`src/rtl/fetch_stage_if.sv`:
```
// rtl/fetch_stage_if.sv - fetch stage control, instruction memory and IF/ID bus
//
// Groups every non-clock/reset signal of fetch_stage.
//   master : the fetch stage (drives imem_addr, IF/ID fields, status)
//   slave  : the surrounding core (drives stall/redirect/halt, returns imem_instr)
interface fetch_stage_if;
  logic        stall;
  logic        redirect;
  logic [31:0] redirect_target;
  logic        halt_req;
  logic [31:0] imem_addr;
  logic [31:0] imem_instr;
  logic [31:0] id_instr;
  logic [31:0] id_pc;
  logic [31:0] id_pc_plus4;
  logic        id_valid;
  logic        halted;
  logic        fetch_fault;
  logic [31:0] fault_pc;
  logic [31:0] fetch_count;

  modport master (
    input  stall, redirect, redirect_target, halt_req, imem_instr,
    output imem_addr, id_instr, id_pc, id_pc_plus4, id_valid,
           halted, fetch_fault, fault_pc, fetch_count
  );

  modport slave (
    output stall, redirect, redirect_target, halt_req, imem_instr,
    input  imem_addr, id_instr, id_pc, id_pc_plus4, id_valid,
           halted, fetch_fault, fault_pc, fetch_count
  );
endinterface

```
`src/rtl/fetch_stage.sv`:
```
// rtl/fetch_stage.sv - RV32I instruction-fetch stage with PC, IF/ID register and fault detection
//
// Ports:
//   clk   : rising-edge clock
//   rst_n : synchronous active-low reset
//   bus   : fetch_stage_if.master - stall/redirect/halt inputs, combinational
//           instruction memory (imem_addr -> imem_instr), IF/ID outputs,
//           halted / fetch_fault / fault_pc / fetch_count status
module fetch_stage #(
  parameter logic [31:0] RESET_PC   = 32'h0000_0000,
  parameter logic [31:0] NOP_INSTR  = 32'h0000_0013,
  parameter int          IMEM_WORDS = 256
) (
  input  logic          clk,
  input  logic          rst_n,
  fetch_stage_if.master bus
);

  localparam logic [31:0] PC_LIMIT = 32'(4 * IMEM_WORDS);

  typedef enum logic [1:0] {
    BOOT   = 2'd0,
    RUN    = 2'd1,
    HALTED = 2'd2
  } state_t;

  state_t      r_state, w_state_nxt;
  logic [31:0] r_pc, w_pc_nxt;
  logic [31:0] r_id_instr, w_id_instr_nxt;
  logic [31:0] r_id_pc, w_id_pc_nxt;
  logic [31:0] r_id_pc_plus4, w_id_pc_plus4_nxt;
  logic        r_id_valid, w_id_valid_nxt;
  logic        r_fault, w_fault_nxt;
  logic [31:0] r_fault_pc, w_fault_pc_nxt;
  logic [31:0] r_count, w_count_nxt;

  logic w_target_bad;
  logic w_pc_oob;

  assign w_target_bad = (bus.redirect_target[1:0] != 2'b00) || (bus.redirect_target >= PC_LIMIT);
  assign w_pc_oob     = (r_pc >= PC_LIMIT);

  always_ff @(posedge clk) begin
    if (!rst_n) begin
      r_state       <= BOOT;
      r_pc          <= RESET_PC;
      r_id_instr    <= NOP_INSTR;
      r_id_pc       <= 32'h0;
      r_id_pc_plus4 <= 32'h4;
      r_id_valid    <= 1'b0;
      r_fault       <= 1'b0;
      r_fault_pc    <= 32'h0;
      r_count       <= 32'h0;
    end else begin
      r_state       <= w_state_nxt;
      r_pc          <= w_pc_nxt;
      r_id_instr    <= w_id_instr_nxt;
      r_id_pc       <= w_id_pc_nxt;
      r_id_pc_plus4 <= w_id_pc_plus4_nxt;
      r_id_valid    <= w_id_valid_nxt;
      r_fault       <= w_fault_nxt;
      r_fault_pc    <= w_fault_pc_nxt;
      r_count       <= w_count_nxt;
    end
  end

  always_comb begin
    w_state_nxt       = r_state;
    w_pc_nxt          = r_pc;
    w_id_instr_nxt    = r_id_instr;
    w_id_pc_nxt       = r_id_pc;
    w_id_pc_plus4_nxt = r_id_pc_plus4;
    w_id_valid_nxt    = r_id_valid;
    w_fault_nxt       = r_fault;
    w_fault_pc_nxt    = r_fault_pc;
    w_count_nxt       = r_count;

    case (r_state)
      BOOT: begin
        w_state_nxt    = RUN;
        w_id_valid_nxt = 1'b0;
      end

      RUN: begin
        if (bus.halt_req) begin
          w_state_nxt    = HALTED;
          w_id_valid_nxt = 1'b0;
          w_id_instr_nxt = NOP_INSTR;
        end else if (bus.redirect) begin
          w_id_valid_nxt = 1'b0;
          w_id_instr_nxt = NOP_INSTR;
          if (w_target_bad) begin
            w_state_nxt    = HALTED;
            w_fault_nxt    = 1'b1;
            w_fault_pc_nxt = bus.redirect_target;
          end else begin
            // Squash the wrong-path word; the target is fetched next edge.
            w_pc_nxt = bus.redirect_target;
          end
        end else if (bus.stall) begin
          // Hold everything.
        end else if (w_pc_oob) begin
          w_state_nxt    = HALTED;
          w_fault_nxt    = 1'b1;
          w_fault_pc_nxt = r_pc;
          w_id_valid_nxt = 1'b0;
          w_id_instr_nxt = NOP_INSTR;
        end else begin
          w_id_instr_nxt    = bus.imem_instr;
          w_id_pc_nxt       = r_pc;
          w_id_pc_plus4_nxt = r_pc + 32'd4;
          w_id_valid_nxt    = 1'b1;
          w_pc_nxt          = r_pc + 32'd4;
          w_count_nxt       = r_count + 32'd1;
        end
      end

      HALTED: begin
        w_id_valid_nxt = 1'b0;
      end

      default: begin
        w_state_nxt = BOOT;
      end
    endcase
  end

  assign bus.imem_addr   = r_pc;
  assign bus.id_instr    = r_id_instr;
  assign bus.id_pc       = r_id_pc;
  assign bus.id_pc_plus4 = r_id_pc_plus4;
  assign bus.id_valid    = r_id_valid;
  assign bus.halted      = (r_state == HALTED);
  assign bus.fetch_fault = r_fault;
  assign bus.fault_pc    = r_fault_pc;
  assign bus.fetch_count = r_count;

endmodule
```
`src/flat_wrapper.sv`:
```
// flat-port wrapper written by rule: the top's interface ports become plain ports
module fetch_stage_flat 
#(
  parameter logic [31:0] RESET_PC   = 32'h0000_0000,
  parameter logic [31:0] NOP_INSTR  = 32'h0000_0013,
  parameter int          IMEM_WORDS = 256
)
  (clk, rst_n, bus_stall, bus_redirect, bus_redirect_target, bus_halt_req, bus_imem_instr, bus_imem_addr, bus_id_instr, bus_id_pc, bus_id_pc_plus4, bus_id_valid, bus_halted, bus_fetch_fault, bus_fault_pc, bus_fetch_count);
  fetch_stage_if bus_i ();
  input  logic clk;
  input  logic rst_n;
  input wire logic [$bits(bus_i.stall)-1:0] bus_stall;
  input wire logic [$bits(bus_i.redirect)-1:0] bus_redirect;
  input wire logic [$bits(bus_i.redirect_target)-1:0] bus_redirect_target;
  input wire logic [$bits(bus_i.halt_req)-1:0] bus_halt_req;
  input wire logic [$bits(bus_i.imem_instr)-1:0] bus_imem_instr;
  output wire logic [$bits(bus_i.imem_addr)-1:0] bus_imem_addr;
  output wire logic [$bits(bus_i.id_instr)-1:0] bus_id_instr;
  output wire logic [$bits(bus_i.id_pc)-1:0] bus_id_pc;
  output wire logic [$bits(bus_i.id_pc_plus4)-1:0] bus_id_pc_plus4;
  output wire logic [$bits(bus_i.id_valid)-1:0] bus_id_valid;
  output wire logic [$bits(bus_i.halted)-1:0] bus_halted;
  output wire logic [$bits(bus_i.fetch_fault)-1:0] bus_fetch_fault;
  output wire logic [$bits(bus_i.fault_pc)-1:0] bus_fault_pc;
  output wire logic [$bits(bus_i.fetch_count)-1:0] bus_fetch_count;
  assign bus_i.stall = bus_stall;
  assign bus_i.redirect = bus_redirect;
  assign bus_i.redirect_target = bus_redirect_target;
  assign bus_i.halt_req = bus_halt_req;
  assign bus_i.imem_instr = bus_imem_instr;
  assign bus_imem_addr = bus_i.imem_addr;
  assign bus_id_instr = bus_i.id_instr;
  assign bus_id_pc = bus_i.id_pc;
  assign bus_id_pc_plus4 = bus_i.id_pc_plus4;
  assign bus_id_valid = bus_i.id_valid;
  assign bus_halted = bus_i.halted;
  assign bus_fetch_fault = bus_i.fetch_fault;
  assign bus_fault_pc = bus_i.fault_pc;
  assign bus_fetch_count = bus_i.fetch_count;
  fetch_stage #(.RESET_PC(RESET_PC), .NOP_INSTR(NOP_INSTR), .IMEM_WORDS(IMEM_WORDS)) u_core (.clk(clk), .rst_n(rst_n), .bus(bus_i));
endmodule
```
`config.mk`:
```
export PLATFORM = asap7
export DESIGN_NAME = fetch_stage_flat
export DESIGN_NICKNAME = d
export VERILOG_FILES = /design/src/rtl/fetch_stage_if.sv /design/src/rtl/fetch_stage.sv /design/src/flat_wrapper.sv
export SDC_FILE = /design/constraint.sdc
export NUM_CORES = 1
export LEC_CHECK = 0
export ABC_AREA = 1
export BUFFER_PORTS_ARGS = -buffer_cell BUFx2_ASAP7_75t_R
export CELL_PAD_IN_SITES_DETAIL_PLACEMENT = 1
export CELL_PAD_IN_SITES_GLOBAL_PLACEMENT = 1
export CORE_MARGIN = 2
export CORE_UTILIZATION = 46
export CORNER = WC
export CTS_CLUSTER_DIAMETER = 8
export DETAILED_ROUTE_END_ITERATION = 16
export GPL_TIMING_DRIVEN = 0
export PLACE_DENSITY_LB_ADDON = 0.1
export SYNTH_ARGS = -nofsm -noshare
export SYNTH_HDL_FRONTEND = slang
export SYNTH_SLANG_ARGS = --single-unit
```
`constraint.sdc`:
```
# times in ps, capacitances in fF
create_clock -name clk -period 1285 [get_ports clk]
set_input_delay 321.25 -clock clk [delete_from_list [all_inputs] [get_ports clk]]
set_output_delay 321.25 -clock clk [all_outputs]
set_load 3 [all_outputs]
```
## After elaboration in Yosys (flattened, before gate mapping)

Cells that the tools add are included.

| word-level totals | value |
|---|---|
| register bits | 196 |
| bits in latches | 0 |
| memory bits (writable) | 0 |
| ROM bits | 0 |
| input bits | 69 |
| output and inout bits | 195 |
| word-level logic and storage cells | 67 |
| memories kept | 0 |

| cells by class | value |
|---|---|
| $add $sub $neg | 2 |
| multiply operators | 0 |
| div/mod/pow operators | 0 |
| order comparisons | 2 |
| eq/ne operators | 10 |
| shift-type cells | 0 |
| multiplexer cells | 27 |
| bitwise gates (word level) | 5 |
| reductions and logical operators | 12 |

Operators by type and width:

| kind | number |
|---|---|
| $mux W32 | 12 |
| $ge A32 B11 Y1 const B | 2 |
| $add A32 B1 Y32 const B | 1 |
| $add A32 B3 Y32 const B | 1 |
| $reduce_and A5 Y1 | 3 |
| $mux W2 | 5 |
| $mux W1 | 8 |
| $ne A4 B3 Y1 const B | 2 |
| $pmux W2 S3 | 1 |
| $reduce_bool A2 Y1 | 3 |
| $not A1 Y1 | 5 |
| $ne A2 B1 Y1 const B | 2 |
| $ne A2 B2 Y1 const B | 2 |
| $ne A4 B4 Y1 const B | 1 |
| $reduce_and A2 Y1 | 2 |
| $reduce_and A4 Y1 | 1 |
| $ne A3 B1 Y1 const B | 1 |
| $eq A2 B1 Y1 const B | 1 |
| $eq A2 B2 Y1 const B | 1 |
| $logic_not A2 Y1 | 1 |
| $pmux W1 S2 | 1 |
| $reduce_or A2 Y1 | 1 |
| $logic_or A1 B1 Y1 | 1 |

## Longest topological paths before layout

Gate-level depths: netlist of run 1.

| depth | value |
|---|---|
| depth after elaboration | 6 |
| gate-level depth with buffers | 11 |

## Worst setup path after synthesis of run 1

OpenSTA, ideal clock, no wires.

| path | value |
|---|---|
| path type | input port to flip-flop |
| start point | input port bus_redirect |
| end point | register u_core.r_pc[21] (netlist: u_core.bus.imem_addr[21]) |
| setup time | 28.9 ps |
| arrival time | 629.6 ps |
| required time | 1256.1 ps |
| setup slack | 626.5 ps |
| stages on the path | 9 |
| cells stage by stage | BUFx12f INVx8 NOR2x2 AND3x2 NAND2x2 NOR2x2 OAI21x1 BUFx6f AND3x4 |

| between the ends | value |
|---|---|
| word-level cells in the longest chain between the ends | 2 |
| elaborated cells between the ends (all ways) | 5 |
| classes of those cells | eq/ne: 3; mux: 1; reduce/logical: 1 |

RTL lines:

| item | RTL line | text |
|---|---|---|
| from (decl) | flat_wrapper.sv:13 | `input wire logic [$bits(bus_i.redirect)-1:0] bus_redirect;` |
| $ne A2 B2 Y1 (no line) or $ne A2 B1 Y1 (tied branches) | -- |  |
| $reduce_and A5 Y1 (no line) | -- |  |
| to (signal assigned) | fetch_stage.sv:56 | `r_pc <= w_pc_nxt;` |
| to (decl) | fetch_stage.sv:28 | `logic [31:0] r_pc, w_pc_nxt;` |

Parallel ways exist; a longest one is shown, timed or not.
A chain may end at the register's enable or synchronous reset.

## Worst setup path after layout of run 1

| path | value |
|---|---|
| start point | register u_core.r_pc[24] (netlist: u_core.bus.imem_addr[24]) |
| end point | output port bus_imem_addr[24] |

RTL lines:

| item | RTL line | text |
|---|---|---|
| to (decl) | flat_wrapper.sv:17 | `output wire logic [$bits(bus_i.imem_addr)-1:0] bus_imem_addr;` |

No word-level cell between the ends.

==> results of run 1 <==
-- sequential cells by signal, indices dropped and copies added (netlist names) --
name / count
u_core.bus.id_instr: 32
u_core.bus.fetch_count: 32
u_core.bus.fetch_fault: 1
u_core.r_state: 2
u_core.bus.id_pc_plus4: 32
u_core.bus.id_pc: 30
u_core.bus.imem_addr: 32
u_core.bus.fault_pc: 32
u_core.bus.id_valid: 1
-- worst min path at each step --
stage | start | to | slack, ps | depth (start not counted)
after floorplan | u_core.bus.id_pc_plus4[2] | u_core.bus.id_pc_plus4[2] | 74 | 1
after global placement | u_core.bus.id_pc_plus4[2] | u_core.bus.id_pc_plus4[2] | 83 | 1
after detailed placement | u_core.bus.id_pc_plus4[2] | u_core.bus.id_pc_plus4[2] | 85 | 1
after CTS | u_core.bus.id_pc_plus4[2] | u_core.bus.id_pc_plus4[2] | 85 | 1
after global routing | u_core.bus.id_pc_plus4[2] | u_core.bus.id_pc_plus4[2] | 91 | 1
final | u_core.bus.id_pc_plus4[2] | u_core.bus.id_pc_plus4[2] | 87 | 1
-- cell type report --
class	count	share of cell area, %
flip-flops and latches	194	30.7
repair buffers	261	10.3
clock inverters	11	1.26
multi-input cells	750	44.3
inverters	223	5.42
plain buffers	76	3.55
clock buffers	21	2.28
well taps	134	2.12
-- through the flow --
step                      cell area (um^2)  utilization (%)  power [uW]  cells  hold slack, ps
after floorplan                        155                -         209   1243            74.4
after global placement                 178             53.8         225   1638            83.3
after detailed placement               178             53.8         226   1638            84.7
after CTS                              184             55.8         339   1670            85.0
after global routing                   184             55.8         346   1670            91.4
final                                  184             55.8         337   1670            86.9
-- cells in the mapped netlist --
library cell / n / area [um^2]
NAND2x1: 90 / 7.87
AND3x1: 54 / 4.72
AND3x4: 21 / 4.29
BUFx2: 55 / 4.01
INVx1: 214 / 9.36
AND2x2: 54 / 4.72
AND4x1: 1 / 0.102
NAND2x2: 12 / 1.75
INVx2: 7 / 0.408
INVx3: 1 / 0.0729
DFFHQNx1: 194 / 56.6
XNOR2x2: 1 / 0.160
BUFx4: 1 / 0.102
BUFx6f: 3 / 0.437
AO21x1: 110 / 9.62
AOI211x1: 14 / 2.45
NOR2x2: 6 / 0.875
BUFx12f: 2 / 0.525
BUFx3: 10 / 0.875
OAI21x1: 46 / 5.37
OA21x2: 34 / 3.47
NOR2x1: 133 / 11.6
INVx8: 1 / 0.146
AND3x2: 2 / 0.204
AND2x4: 1 / 0.146
NAND3x1: 54 / 8.66
NOR3x1: 13 / 2.08
NOR3x2: 1 / 0.292
XOR2x2: 27 / 4.33
AOI21x1: 76 / 8.86
BUFx4f: 5 / 0.583
-- where the power goes --
part / internal, uW / switching, uW
registers: 151 / 2.72
clock network: 58.6 / 58.6
logic: 27.5 / 36.4
total: 237 / 97.7
-- metal layers --
layer  vias to the layer above  share of wire (%)  track usage (%)  wire, um
M2                        5956                 38             19.9      1560
M6                           0              0.098           0.0732         4
M5                           8                5.6             3.78       229
M4                         189                 10             5.11       414
M3                         498                 46             18.8      1860
M1                        4441                  -                -         -
M7                           -                  0                0         0
-- critical path, delay by kind of cell, from the launching register on --
family   cells  cell delay, ps
buf+inv      2              99
flops        1             114
-- kinds of logic (layout without fill, tap and decap cells) --
logic type / after synthesis / count (layout) / share of synthesized area, %
simple gates: 442 / 442 / 30.6
flops: 194 / 194 / 36.6
compound gates: 280 / 280 / 19.2
xor+xnor: 28 / 28 / 2.90
buf+inv: 299 / 592 / 10.7
==> results_dict.tcl, run 1 <==
set metrics [dict create \
    status "finished, final reports clean" \
    cp-start-kind "flop" \
    place_congestion 0.570 \
    dieWidth_um 22.3 \
    rows 67 \
    wl_per_cell_um 2.44 \
    core_um2 330 \
    antenna_left 0 \
    grt_max_degree 19 \
    timing.rr.start "u_core.bus.imem_addr[23]" \
    synthesis.nets 1312 \
    hold_path_class "flop to flop" \
    wirelength_um 4070 \
    drv_slew 0 \
    post-route-period-util_pct 51.8 \
    vias 11100 \
    cts_buffer_depth 2 \
    portBuffers 261 \
    multi_input_area_um2 81.6 \
    grt_pass1_vias 10800 \
    drt_iter0_drc 141 \
    power.density_nw_per_um2 1830 \
    ys_warn_count 1 \
    grt_pass1_wl_um 6130 \
    clockRootBuffer "BUFx4" \
    n_antenna_cell 0 \
    track_usage_pct 9.74 \
    die_height_um 22.3 \
    cp.arrival_ps 344 \
    r2r_slack_ps 776 \
    final_common_cell "BUFx2" \
    dp_hpwl_um 3340 \
    drt-pass1-iter-count 4 \
    initial_core_util_pct 46.9 \
    fill_cells 2489 \
    place_ws_ps 560 \
    p_leak_uw 2.47 \
    final-seq-area_um2 56.6 \
    slew_headroom_pct 41.1 \
    critPathKind "flop to output port" \
    ir_drop_uv 1030 \
    finalSetupViolCount 0 \
    max_freq_mhz 1500 \
    clock_skew_ps 10.7 \
    clock-sinks 194 \
    synth_cell_types 31 \
    r2r-end "u_core.bus.id_pc_plus4[10]" \
    numCtsBuffers 17 \
    rsz0062_at_grt "false" \
    period_needed_ps 665 \
    cts_setup_buffers 0 \
    finalHoldViolCount 0 \
    grt-ovfl-total 0 \
    clk_pin_slew_ps 29 \
    tritoncts "done" \
    max_stage_delay_ps 114 \
    worst_setup_path_end_kind "output port" \
    reg2reg_depth 9 \
    worst_ep_required_time_ps 964 \
    boundaryPins 264 \
    cpMaxStageDelayCell "DFFHQNx1" \
    synth_cells 1243 \
    vias_per_cell 6.64 \
    cts_htree_levels 4 \
    drv_cap 0 \
    layout_common_cells "BUFx2, INVx1, DFFHQNx1" \
    ys_ff_latch 194 \
    drc 0 \
    die_area_um2 499 \
    hold_buffers 0 \
    drive_gt1_share_pct 35.0 \
    worstMarginPinSlew_ps 188 \
    syn_avg_cell_area_um2 0.124 \
    cp-endpoint "bus_imem_addr[24]" \
    cts-resized-gates 0 \
    ys_seq_area_share_pct 36.6 \
    crit_fanout 4 \
    fin_ws_ps 620 \
    nets 1592 \
    crit_chain "INVx1 -> BUFx2" \
    clock_latency_ps 132 \
    area_growth_pct 19.0 \
    tns_ps 0 \
    crit_start "u_core.bus.imem_addr[24]" \
    synth_area_um2 155 \
]
Power figures use the tool's default switching activity.
==> inputs of run 2 (changes only) <==
Settings changed: CORE_UTILIZATION 46 to 39.
Clock period 1285 ps to 540 ps, I/O delays scaled along.
==> run 2 against run 1 <==
  * Critical path depth rose by 7
  * Sequential power rose by 140%
  * Final area up 0.42%
  * First-iteration DRC count rose by 23%
  * Sequential cell count stayed put
==> results_dict.tcl, run 2 (same netlist as run 1, synthesis figures left out) <==
set metrics [dict create \
    final_area_um2 185 \
    drt-m2-wl_um 1570 \
    r2r-end "u_core.bus.id_pc_plus4[10]" \
    cts_buffer_depth 2 \
    power_uw 817 \
    worstMarginPinSlew_ps 189 \
    initial_core_util_pct 39.6 \
    portBuffers 261 \
    power.internal_uw 582 \
    cts-resized-gates 0 \
    r2r_slack_ps 29 \
    power.density_nw_per_um2 4420 \
    cp.arrival_ps 623 \
    n_antenna_cell 0 \
    die_height_um 23.9 \
    timing.rr.start "u_core.bus.imem_addr[25]" \
    max_freq_mhz 1960 \
    vias_per_cell 6.56 \
    worst_ep_required_time_ps 653 \
    drive_gt1_share_pct 35.0 \
    power_frac_seq_pct 44.8 \
    period_needed_ps 511 \
    cp-start-kind "flop" \
    grt_max_degree 19 \
    drv_slew 0 \
    drt_iter0_drc 173 \
    area_growth_pct 19.5 \
    status "finished, final reports clean" \
    worst_setup_path_end_kind "flop" \
    slew_headroom_pct 41.0 \
    dieWidth_um 23.9 \
    p_leak_uw 2.48 \
    power_frac_clock_pct 36.3 \
    rsz0062_at_grt "false" \
    grt_pass1_wl_um 6190 \
    dp_hpwl_um 3420 \
    clk_pin_slew_ps 29 \
    grt_pass1_vias 11000 \
    drv_cap 0 \
    dpl-instance-area_um2 178 \
    cpMaxStageDelayCell "DFFHQNx1" \
    tritoncts "done" \
    cts_setup_buffers 0 \
    post-route-period-util_pct 94.5 \
    antenna_left 0 \
    final_util_pct 47.3 \
    drt-pass1-iter-count 4 \
    hold-path-endpoint "u_core.bus.id_instr[27]" \
    numCtsBuffers 17 \
    layout.cells.non_filler 1682 \
    reg2reg_depth 9 \
    swShare_pct 28.5 \
    top_layer_used "M5" \
    crit_chain "NAND2x1 -> NOR2x1 -> NAND2x2 -> NOR2x2 -> AND2x4 -> NAND3x1 -> BUFx3 -> NOR3x1 -> NOR2x1" \
    ir_drop_uv 1840 \
    grt-ovfl-total 0 \
    layout_common_cells "BUFx2, INVx1, DFFHQNx1" \
    track_usage_pct 8.90 \
    clock_latency_ps 137 \
    finalSetupViolCount 0 \
    wl_m4_um 464 \
    hold_buffers 0 \
    die_area_um2 572 \
    worstHoldStart "bus_imem_instr[27]" \
    cts_htree_levels 4 \
    clock-sinks 194 \
    place_congestion 0.552 \
    wl_per_cell_um 2.48 \
    dp_cells 1650 \
    boundaryPins 264 \
    max_stage_delay_ps 116 \
    hold_path_class "primary input to flop" \
    wirelength_um 4170 \
    vias 11000 \
    crit_fanout 10 \
    clockRootBuffer "BUFx4" \
    hold_path_depth 3 \
    critPathKind "flop to flop" \
    finalHoldViolCount 0 \
    switchingPower_uw 233 \
    p_comb_share_pct 18.9 \
    path_common_cell "NOR2x1" \
    core_um2 391 \
    tns_ps 0 \
    clock_skew_ps 8.94 \
    rows 73 \
    nets 1592 \
    wl_m3_um 1920 \
    final_common_cell "BUFx2" \
    drc 0 \
]
## run 2: cell count changes in the layout (fill, tap and decap cells not counted), sizes merged
cell  change
BUF       +1
INV       -1
## run 2: critical path: cells and delay by family, from the launching register on
| family | cells | cell delay, ps |
|---|---|---|
| simple gates | 8 | 283 |
| flops | 1 | 116 |
| buf+inv | 1 | 80 |
## run 2: worst max-delay path by stage
stage | startpoint | slack [ps] | to | cells past startpoint
after floorplan | bus_redirect | 68 | u_core.bus.imem_addr[21] | 9
after global placement | bus_halt_req | 1 | u_core.bus.id_instr[23] | 9
after detailed placement | bus_halt_req | 4 | u_core.bus.id_instr[23] | 9
after CTS | u_core.bus.imem_addr[23] | 24 | u_core.bus.id_pc_plus4[10] | 9
after global routing | u_core.bus.imem_addr[23] | 4 | u_core.bus.id_pc_plus4[10] | 9
final | u_core.bus.imem_addr[25] | 29 | u_core.bus.id_pc_plus4[10] | 9
## run 2: cell type report
type / count / area [um^2]
clock inverter: 10 / 2.22
clock buffer: 22 / 4.72
inverter: 223 / 9.99
timing repair buffer: 261 / 19.0
multi-input combinational: 750 / 81.6
tap: 146 / 4.26
fill: 2715 / 206
sequential: 194 / 56.6
buffer: 76 / 6.53
## run 2: metal layers
| metal | up-vias | GRT usage, % |
|---|---|---|
| M1 | 4441 | - |
| M2 | 5937 | 17.6 |
| M3 | 475 | 17.5 |
| M4 | 181 | 5.84 |
| M5 | 0 | 2.74 |
| M6 | 0 | 0 |
| M7 | - | 0 |
## run 2: power groups by stage
stage	combinational (uW)	clock (uW)	sequential, uW
3_5_place_dp	156	0	379
3_3_place_gp	155	0	379
4_1_cts	156	301	366
2_1_floorplan	116	0	378
6_report	154	297	366
5_1_grt	163	314	367
## run 2: through the flow
step / hold WS, ps / setup slack (ps)
after floorplan: 74.4 / 67.8
after global placement: 83.2 / 1.26
after detailed placement: 83.9 / 3.80
after CTS: 42.4 / 23.6
after global routing: 33.5 / 4.49
final: 52.6 / 29.5
==> inputs of run 3 (changes only) <==
Settings changed: CELL_PAD_IN_SITES_DETAIL_PLACEMENT 1 to unset, CELL_PAD_IN_SITES_GLOBAL_PLACEMENT 1 to unset, CORE_UTILIZATION 39 to 51, HOLD_SLACK_MARGIN set to 3.0, PLACE_DENSITY set to 0.79, PLACE_DENSITY_LB_ADDON 0.1 to unset.
==> run 3 against run 2 <==
  * Combinational power about the same
  * Non-clock buffer count unchanged
  * Global-route usage up 1.0 points
  * Sequential cell count unchanged
  * Fmax up 1.0%
  * Critical path type unchanged
==> results_dict.tcl, run 3 (same netlist as run 1, synthesis figures left out) <==
set metrics [dict create \
    p_comb_share_pct 19.4 \
    drv_cap 0 \
    vias_per_cell 6.71 \
    period_needed_ps 505 \
    clock-sinks 194 \
    whs_ps 55.3 \
    crit_cells 9 \
    n_antenna_cell 0 \
    core_um2 295 \
    worst_setup_path_end_kind "flop" \
    nets 1592 \
    finalHoldViolCount 0 \
    hold_buffers 0 \
    cp-start-kind "flop" \
    layout.cells.non_filler 1662 \
    status "finished, final reports clean" \
    final_common_cell "BUFx2" \
    portBuffers 261 \
    fill_cells 1584 \
    track_usage_pct 9.91 \
    path_delay_family "simple AND/OR/NAND/NOR gates" \
    multi_input_area_um2 81.6 \
    power_frac_clock_pct 34.3 \
    grt_max_degree 20 \
    grt-ovfl-total 0 \
    rsz0062_at_grt "false" \
    swShare_pct 29.6 \
    numCtsBuffers 17 \
    ir_drop_uv 2300 \
    grt_pass1_vias 10500 \
    hold_path_depth 3 \
    clock_latency_ps 134 \
    initial_core_util_pct 52.5 \
    max_stage_delay_ps 118 \
    post-route-period-util_pct 93.6 \
    gr-usage-m4_pct 6.47 \
    dp_hpwl_um 3100 \
    max_freq_mhz 1980 \
    critPathKind "flop to flop" \
    crit_fanout 10 \
    tns_ps 0 \
    p_leak_uw 2.47 \
    drt-pass1-iter-count 4 \
    area_growth_pct 19.3 \
    boundaryPins 264 \
    drc 0 \
    top_usage_layer "M2" \
    cts_htree_levels 4 \
    cpMaxStageDelayCell "DFFHQNx1" \
    worstMarginPinSlew_ps 186 \
    layout_common_cells "BUFx2, INVx1, DFFHQNx1" \
    place_congestion 0.581 \
    switchingPower_uw 234 \
    cp.arrival_ps 613 \
    cts-resized-gates 0 \
    final-seq-area_um2 56.6 \
    place_ws_ps 5.28 \
    drive_gt1_share_pct 35.0 \
    vias 11200 \
    die_area_um2 459 \
    finalSetupViolCount 0 \
    clock_skew_ps 12.4 \
    cts_buffer_depth 2 \
    crit_buf_inv 1 \
    reg2reg_depth 9 \
    slew_headroom_pct 41.8 \
    dp_cells 1630 \
    die_height_um 21.4 \
    wl_per_cell_um 2.29 \
    clockRootBuffer "BUFx4" \
    power_frac_seq_pct 46.3 \
    clk_pin_slew_ps 30 \
    rows 63 \
    worst_ep_required_time_ps 648 \
    tritoncts "done" \
    drt_iter0_drc 189 \
    grt.m3_usage_pct 18.6 \
    antenna_left 0 \
    wirelength_um 3810 \
    crit_chain "NAND2x2 -> NOR2x1 -> NAND2x2 -> NOR2x2 -> AND2x4 -> NAND3x1 -> BUFx3 -> NOR3x1 -> NOR2x1" \
    hold_path_class "primary input to flop" \
    fin_ws_ps 34.5 \
    final_util_pct 62.6 \
    cts_setup_buffers 0 \
    power.internal_uw 554 \
    dieWidth_um 21.4 \
    power.density_nw_per_um2 4280 \
    m2_usage_pct 20.6 \
    grt_pass1_wl_um 5740 \
    drv_slew 0 \
]
## run 3: changes by cell type in the layout (fill, tap and decap cells not counted), sizes merged
| cell | previous run | this run |
|---|---|---|
| BUF | 359 | 356 |
| CKINVDC | 5 | 9 |
| INV | 228 | 227 |
## run 3: final cells by class
class                   instances  area share [%]
multi-input cells             750            44.2
flip-flops and latches        194            30.7
repair buffers                261            10.3
inverters                     223            5.41
plain buffers                  76            3.54
clock buffers                  19            2.05
well taps                     126            1.99
clock inverters                13            1.81
## run 3: power groups by stage
stage                     Sequential [uW]  Combinational [uW]  Clock (uW)
final                                 366                 153         271
after CTS                             366                 154         273
after floorplan                       378                 116           0
after global placement                379                 153           0
after global routing                  367                 160         285
after detailed placement              379                 154           0
## run 3: worst min-delay path: cells and delay by family
kind                   cells  cell delay [ps]
AO/OA/AOI/OAI              1               27
buffers and inverters      1               23
AND/OR/NAND/NOR            1               27
## run 3: metal layers
metal | wire [um] | part of all wire [%]
M6 | 0 | 0
M3 | 1690 | 44
M5 | 170 | 4.5
M4 | 548 | 14
M7 | 0 | 0
M2 | 1400 | 37
## run 3: worst paths after layout
check / from / to / slack [ps]
setup reg to reg: u_core.bus.imem_addr[23] / u_core.bus.id_pc_plus4[10] / 35
hold reg to reg: u_core.bus.id_pc_plus4[2] / u_core.bus.id_pc_plus4[2] / 78
hold / removal: bus_imem_instr[5] / u_core.bus.id_instr[5] / 55
setup / recovery: u_core.bus.imem_addr[23] / u_core.bus.id_pc_plus4[10] / 35
## run 3: per-stage QoR
step / total power [uW] / area [um^2]
3_3_place_gp: 531 / 177
6_report: 791 / 185
5_1_grt: 812 / 185
4_1_cts: 794 / 185
2_1_floorplan: 494 / 155
3_5_place_dp: 532 / 177
